<file path="src/rtl/arbiter_round_robin_if.sv">
`default_nettype none
// +--------------------------------------------------------------------+
// | arbiter_round_robin_if : request/grant bundle, three requesters    |
// | rev 1.0                                                            |
// +--------------------------------------------------------------------+
interface arbiter_round_robin_if;
  logic req0;
  logic req1;
  logic req2;
  logic gnt0;
  logic gnt1;
  logic gnt2;

  modport master (output req0, req1, req2, input gnt0, gnt1, gnt2);
  modport slave  (input req0, req1, req2, output gnt0, gnt1, gnt2);
endinterface
`default_nettype wire

</file>
<file path="src/rtl/arbiter_round_robin.sv">
`default_nettype none
// +--------------------------------------------------------------------+
// | arbiter_round_robin : 3-way locking round-robin arbiter, one-hot   |
// | registered grants. rev 1.0                                         |
// +--------------------------------------------------------------------+
module arbiter_round_robin (
  input  logic                  clk,
  input  logic                  rst,
  arbiter_round_robin_if.slave  bus
);

  typedef enum logic [1:0] {
    IDLE = 2'd0,
    GNT0 = 2'd1,
    GNT1 = 2'd2,
    GNT2 = 2'd3
  } state_t;

  localparam logic [1:0] LAST_RESET = 2'd2;

  state_t     state;
  state_t     nxt_state;
  logic [1:0] last;
  logic [1:0] nxt_last;
  logic [1:0] owner;
  logic [1:0] base;
  logic [1:0] cand1;
  logic [1:0] cand2;
  logic [2:0] req;
  logic [2:0] gnt;

  assign req = {bus.req2, bus.req1, bus.req0};

  function automatic logic [1:0] succ(input logic [1:0] p);
    return (p == 2'd2) ? 2'd0 : p + 2'd1;
  endfunction

  function automatic logic requesting(input logic [2:0] r, input logic [1:0] i);
    case (i)
      2'd0:    return r[0];
      2'd1:    return r[1];
      2'd2:    return r[2];
      default: return 1'b0;
    endcase
  endfunction

  function automatic state_t grant_of(input logic [1:0] i);
    return state_t'(i + 2'd1);
  endfunction

  // Search always starts just after the current owner, or after `last` when idle.
  always_comb begin
    nxt_state = state;
    nxt_last  = last;
    owner     = state - 2'd1;
    base      = (state == IDLE) ? last : owner;
    cand1     = succ(base);
    cand2     = succ(cand1);
    if (state == IDLE) begin
      if (requesting(req, cand1)) begin
        nxt_state = grant_of(cand1);
        nxt_last  = cand1;
      end else if (requesting(req, cand2)) begin
        nxt_state = grant_of(cand2);
        nxt_last  = cand2;
      end else if (requesting(req, last)) begin
        nxt_state = grant_of(last);
      end
    end else if (!requesting(req, owner)) begin
      if (requesting(req, cand1)) begin
        nxt_state = grant_of(cand1);
        nxt_last  = cand1;
      end else if (requesting(req, cand2)) begin
        nxt_state = grant_of(cand2);
        nxt_last  = cand2;
      end else begin
        nxt_state = IDLE;
      end
    end
  end

  always_ff @(posedge clk) begin
    if (!rst) begin
      state <= IDLE;
      last  <= LAST_RESET;
      gnt   <= 3'b000;
    end else begin
      state <= nxt_state;
      last  <= nxt_last;
      gnt   <= {nxt_state == GNT2, nxt_state == GNT1, nxt_state == GNT0};
    end
  end

  assign bus.gnt0 = gnt[0];
  assign bus.gnt1 = gnt[1];
  assign bus.gnt2 = gnt[2];

endmodule
`default_nettype wire

</file>
<file path="src/flat_wrapper.sv">
// flat-port wrapper written by rule: the top's interface ports become plain ports
module arbiter_round_robin_flat 
  (clk, rst, bus_req0, bus_req1, bus_req2, bus_gnt0, bus_gnt1, bus_gnt2);
  arbiter_round_robin_if bus_i ();
  input  logic clk;
  input  logic rst;
  input wire logic [$bits(bus_i.req0)-1:0] bus_req0;
  input wire logic [$bits(bus_i.req1)-1:0] bus_req1;
  input wire logic [$bits(bus_i.req2)-1:0] bus_req2;
  output wire logic [$bits(bus_i.gnt0)-1:0] bus_gnt0;
  output wire logic [$bits(bus_i.gnt1)-1:0] bus_gnt1;
  output wire logic [$bits(bus_i.gnt2)-1:0] bus_gnt2;
  assign bus_i.req0 = bus_req0;
  assign bus_i.req1 = bus_req1;
  assign bus_i.req2 = bus_req2;
  assign bus_gnt0 = bus_i.gnt0;
  assign bus_gnt1 = bus_i.gnt1;
  assign bus_gnt2 = bus_i.gnt2;
  arbiter_round_robin u_core (.clk(clk), .rst(rst), .bus(bus_i));
endmodule
</file>
<file path="config.mk">
export PLATFORM = ihp-sg13g2
export DESIGN_NAME = arbiter_round_robin_flat
export DESIGN_NICKNAME = d
export VERILOG_FILES = /design/src/rtl/arbiter_round_robin_if.sv /design/src/rtl/arbiter_round_robin.sv /design/src/flat_wrapper.sv
export SDC_FILE = /design/constraint.sdc
export NUM_CORES = 1
export LEC_CHECK = 0
export BUFFER_PORTS_ARGS = -buffer_cell sg13g2_buf_2
export CORE_AREA = 20 20 83 86
export CTS_BUF_LIST = sg13g2_buf_8
export DETAILED_ROUTE_END_ITERATION = 10
export DIE_AREA = 0 0 103 106
export SLEW_MARGIN = 10
export SYNTH_ARGS = -nofsm -noshare
export SYNTH_HDL_FRONTEND = slang
export SYNTH_SLANG_ARGS = --single-unit
</file>
<file path="constraint.sdc">
create_clock -name clk -period 3 [get_ports clk]
set_input_delay 0.6 -clock clk [delete_from_list [all_inputs] [get_ports clk]]
set_output_delay 0.6 -clock clk [all_outputs]
set_load 0.05 [all_outputs]
</file>
==> results of run 1 <==
metal layers:
metal   GRT usage (%)  wire length (um)  vias up
Metal2           6.80               992      202
Metal3           2.67               549       18
Metal1              -                 -      277
Metal5              0                 0        -
Metal4              0                55        0
metrics by stage:
step / hold WS (ns) / power (uW) / setup WS (ns) / instances / cell area, um2
after CTS: 0.418 / 401 / 1.59 / 90 / 1100
after detailed placement: 0.417 / 300 / 1.46 / 86 / 1030
final: 0.419 / 400 / 1.59 / 90 / 1100
after floorplan: 0.341 / 272 / 1.58 / 79 / 983
after global placement: 0.400 / 299 / 1.51 / 86 / 1030
after global routing: 0.470 / 422 / 1.49 / 90 / 1100
flip-flops by register name (all words and copies together) (netlist names):
register	count
u_core.gnt	3
u_core.last	2
u_core.state	2
report_power, final:
group          total [uW]  switching, uW  internal (uW)
combinational         125           70.7           54.2
clock                 100           25.7           74.3
sequential            175           17.5            158
total                 400            114            286
layout by cell type (no fill, tap or decap), types with 2 or more instances in the layout:
cell type and n:
nor2_1 11, inv_1 9, o21ai_1 8, buf_2 7
dfrbpq_1 7, tiehi 7, nor2b_1 6, nand2_1 6
nand3_1 4, a22oi_1 3, a221oi_1 3, buf_8 3
buf_1 3, or2_1 2, and2_1 2, a21o_1 2
nor3_1 2
worst min-delay path, cell delays in order (launching register included):
cell      delay [ns]
dfrbpq_1        0.23
inv_1           0.07
a221oi_1        0.08
final timing paths:
kind / end / slack (ns)
max: u_core.last[0] / 1.59
min reg2reg: u_core.last[0] / 0.42
min: u_core.last[0] / 0.42
max reg2reg: u_core.last[0] / 1.79
cell families (layout without fill, tap and decap cells):
| family | after synthesis | after routing |
|---|---|---|
| multiplexers | 1 | 1 |
| AO/OA/AOI/OAI | 17 | 17 |
| other | 1 | 7 |
| AND/OR/NAND/NOR | 36 | 36 |
| buffers and inverters | 11 | 22 |
| flip-flops | 7 | 7 |
layout make-up:
class / instances / area (um2)
multi-input combinational: 54 / 504
inverter: 8 / 43.5
sequential: 7 / 343
fill: 266 / 2670
clock inverter: 1 / 5.44
tie: 7 / 50.8
clock buffer: 3 / 70.8
timing repair buffer: 10 / 85.3
==> metrics, run 1 <==
vias per inst=5.52; port bufs=7; Post-CTS Setup Inserts=0; Synth Register Bits=7; Num CTS Buffers=3; # rows=16; gr ovfl total=0; # Max-Cap Violations=0; DRT Pass-1 Iters=4; Most Frequent Cell on Critical Path=o21ai_1; final count of pins violating max slew=0; multiplexer share of the synthesized area=around 1.9%; total core area=3770 um2; n_diodes=0; RR Startpoint=u_core.state[0]; Top delay family on crit path=compound AO/OA/AOI/OAI gates; Worst-path clk slew=0.02 ns; cts repair resizes=0; drt drc=0; Nets=96; final RePlAce weighted congestion=0.458; CTS hold repair buffers=0; initial antenna violation count=0; chip width=a little over 100 um; syn_area_per_cell=approximately 13 um2; first-pass GRT wire length=2700 um; Cells after Synth=73; critical path required time=2.98 ns; vias in the first global route=470; Final Skew=roughly 0.00088 ns; proportion of layout cells with a drive suffix above 1=11.1%; Routed wire per std cell=17.7 um; max-fanout violation count=0; Slowest cell on crit path=a221oi_1; Hold Crit Start=u_core.last[0]; count leader, synth=nor2_1; CTS Sinks=7; sequential cell area fraction in the yosys report=36.5%; die area=~11000 um2; status=completed; Max Root-Sink Buffers=2; Critical Path Stages=7; Die Y=106 um; Worst Path Max Fanout=5; Iter 0 DRT Violations=63; Final Cycle Share=46.8%; Commonest cells post-synth=nor2_1, inv_1, o21ai_1; Simple-Gate Fraction of Synth Area=32.2%; Ys Warns=1; crit path buf inv count=1; Top FF cell, synth=dfrbpq_1; post-synthesis xor/xnor area fraction=0%; largest area contributor in the netlist=dfrbpq_1; post-synthesis cell type count=21; TritonCTS clock tree=done; maximum number of pins on one net before global-route repair=8; Critical Path Source Type=input port; reg2reg path depth=7; crit path kind=input port to register; Hold Path Depth=2; Synth Cell Area=940 um2; Synth top area share=between 30% and 40%; slew of the pin with the lowest slew margin=~0.16 ns; Crit. End Element=register; endpoints failing hold=0; RSZ-0062 raised after global routing=false; Antenna Nets Post-Route=0; Initial Util=24.9%; Root Buffer=buf_8; Largest stage delay, worst path=0.17 ns; Worst-Skew Late Latency=0.12 ns; Layout area overhead=17.4%; via count=approximately 500; Tapcells=0; largest family of logic cells by synthesized area=simple AND/OR/NAND/NOR gates; pwr dens=363 nW/um2; final core utilization=29.2%; fin crit period=1.41 ns; HPWL Detailed=1360 um; crit path from=bus_req1; GRT Resource Usage Total=about 2.2%; compound-gate portion of the synthesized area=between 10% and 20%; critical path arrival=1.38 ns; HP Class=register to register; peak supply drop=0.00323 V; Static Leak=0.170 uW; Worst slew margin=about 94%; final wirelength=1600 um; H-tree depth=1; largest cells by area after synthesis=dfrbpq_1, nor2_1, o21ai_1, nor2b_1, a221oi_1; setup TNS=0 ns; Fmax=712 MHz; IO Pins=8; Final Setup Violations=0; CP Cell Sequence=buf_2 > nand2b_1 > o21ai_1 > a21o_1 > o21ai_1 > nand3_1 > a221oi_1
No activity file was read; power rests on OpenSTA's default activity.
==> run 2: changes to the inputs <==
==> constraint.sdc (replaced) <==
create_clock -name clk -period 1.15 [get_ports clk]
set_input_delay 0.23 -clock clk [delete_from_list [all_inputs] [get_ports clk]]
set_output_delay 0.23 -clock clk [all_outputs]
set_load 0.05 [all_outputs]
==> metrics, run 2 (synthesized netlist as in run 1, its figures left out) <==
final wirelength=1730 um; IO Pins=8; Psw=307 uW; Hold Path Depth=3; setup TNS=0 ns; vias in the first global route=532; status=completed; RR Startpoint=u_core.last[1]; Regs by FF count=u_core.gnt: 3 flops, u_core.last: 2 flops, u_core.state: 2 flops; Critical Path Source Type=register; # rows=16; slew of the pin with the lowest slew margin=0.160 ns; Worst Path Max Fanout=5; critical path arrival=1.03 ns; Clock power frac=about a quarter; Crit. End Element=register; max reg flops=3; Placement Cell Area=around 1100 um2; chip width=103 um; Final Setup Violations=0; peak supply drop=around 0.0024 V; die area=10900 um2; Num CTS Buffers=3; pwr dens=934 nW/um2; commonest non-fill, non-tap cell in the layout=nor2_1; crit path kind=register to register; sw frac=28.6%; Worst-path clk slew=0.02 ns; critical path required time=1.13 ns; Antenna Nets Post-Route=0; Final Skew=0.000124 ns; Hold Crit Start=rst; HPWL Detailed=1480 um; Fmax=953 MHz; most frequent cells in the layout=nor2_1, inv_1, o21ai_1, buf_2; Worst-Skew Late Latency=0.12 ns; n_diodes=0; first-pass GRT wire length=just over 3000 um; initial antenna violation count=0; Tapcells=0; final count of pins violating max slew=0; Post-CTS Setup Inserts=0; maximum number of pins on one net before global-route repair=9; Int Pwr=766 uW; hold slack final=0.312 ns; Die Y=about 110 um; HP Class=input port to register; Iter 0 DRT Violations=35; Flop pwr share=42.0%; Static Leak=0.165 uW; reg-to-reg slack, setup=0.10 ns; proportion of layout cells with a drive suffix above 1=approximately 15%; DRT Pass-1 Iters=4; Metal2 Wirelength=1130 um; CTS Sinks=7; fin area=1150 um2; final RePlAce weighted congestion=0.459; Metal3 WL=~570 um; Biggest register=u_core.gnt; H-tree depth=1; max-fanout violation count=0; RR Endpoint=u_core.last[0]; Initial Util=24.9%; Metal4 Routed Length=33 um; port bufs=7; Comb power frac=33.7%; # Max-Cap Violations=0; GRT Resource Usage Total=under 10%; gr ovfl total=0; reg2reg path depth=7; drt drc=0; Routed wire per std cell=18.2 um; via count=~500; endpoints failing hold=0; TritonCTS clock tree=done; Nets=approximately 100; Layout area overhead=22.2%; vias per inst=5.38; total core area=roughly 3800 um2; Root Buffer=buf_8; end of the worst hold path=u_core.state[0]; fin crit period=1.05 ns; Final Cycle Share=91.3%; CTS hold repair buffers=0; Max Root-Sink Buffers=2; final core utilization=30.4%; Worst slew margin=93.6%
==> run 2: cell types whose count changed in the layout (fill, tap and decap cells not counted) <==
cell | before | now
dfrbpq_2 | 0 | 2
nor2_2 | 0 | 1
nor2_1 | 11 | 10
dfrbpq_1 | 7 | 5
buf_2 | 7 | 8
buf_1 | 3 | 7
==> run 2: power by group through the flow <==
stage / sequential (uW) / clock, uW / combinational (uW)
after floorplan: 470 / 0 / 240
after global placement: 448 / 0 / 352
after detailed placement: 450 / 0 / 356
after CTS: 447 / 269 / 357
after global routing: 458 / 278 / 407
final: 451 / 261 / 361
==> run 2: metrics by stage <==
step	power, uW	cells	setup slack (ns)
global placement	800	91	0.0373
finish	1070	95	0.100
global route	1140	95	-0.0100
CTS	1070	95	0.0418
detailed placement	806	91	0.0145
floorplan	710	79	0.0969
==> run 2: worst max-delay path: stages, from the launching register on <==
cell	delay, ns
dfrbpq_2	0.21
buf_1	0.09
nor2_1	0.04
a22oi_1	0.11
nor2_2	0.07
o21ai_1	0.11
nand3_1	0.14
a221oi_1	0.15
==> run 2: cell type report <==
class | count | area, um2
sequential | 7 | 347
timing repair buffer | 15 | 123
multi-input combinational | 54 | 508
clock inverter | 1 | 5.44
tie | 7 | 50.8
fill | 275 | 2630
inverter | 8 | 43.5
clock buffer | 3 | 70.8
==> run 2: what timing repair did <==
action,4_1_cts,5_1_grt
setup endpoints to repair,0,4
hold endpoints to repair,0,0
resized for setup,0,3
==> run 2: metal layers <==
layer / part of all wire [%] / GRT usage, % / vias up
Metal1: - / - / 288
Metal2: 65 / 7.49 / 215
Metal3: 33 / 3.03 / 8
Metal4: 1.9 / 0 / 0
Metal5: 0 / 0 / -
==> run 2: how the worst max path moves through the flow <==
stage                         from              to  slack [ns]
finish              u_core.last[1]  u_core.last[0]        0.10
detailed placement        bus_req1  u_core.last[0]        0.01
floorplan                 bus_req1  u_core.last[0]         0.1
CTS                 u_core.last[1]  u_core.last[0]        0.04
global route        u_core.last[1]  u_core.last[0]       -0.01
global placement          bus_req1  u_core.last[0]        0.04
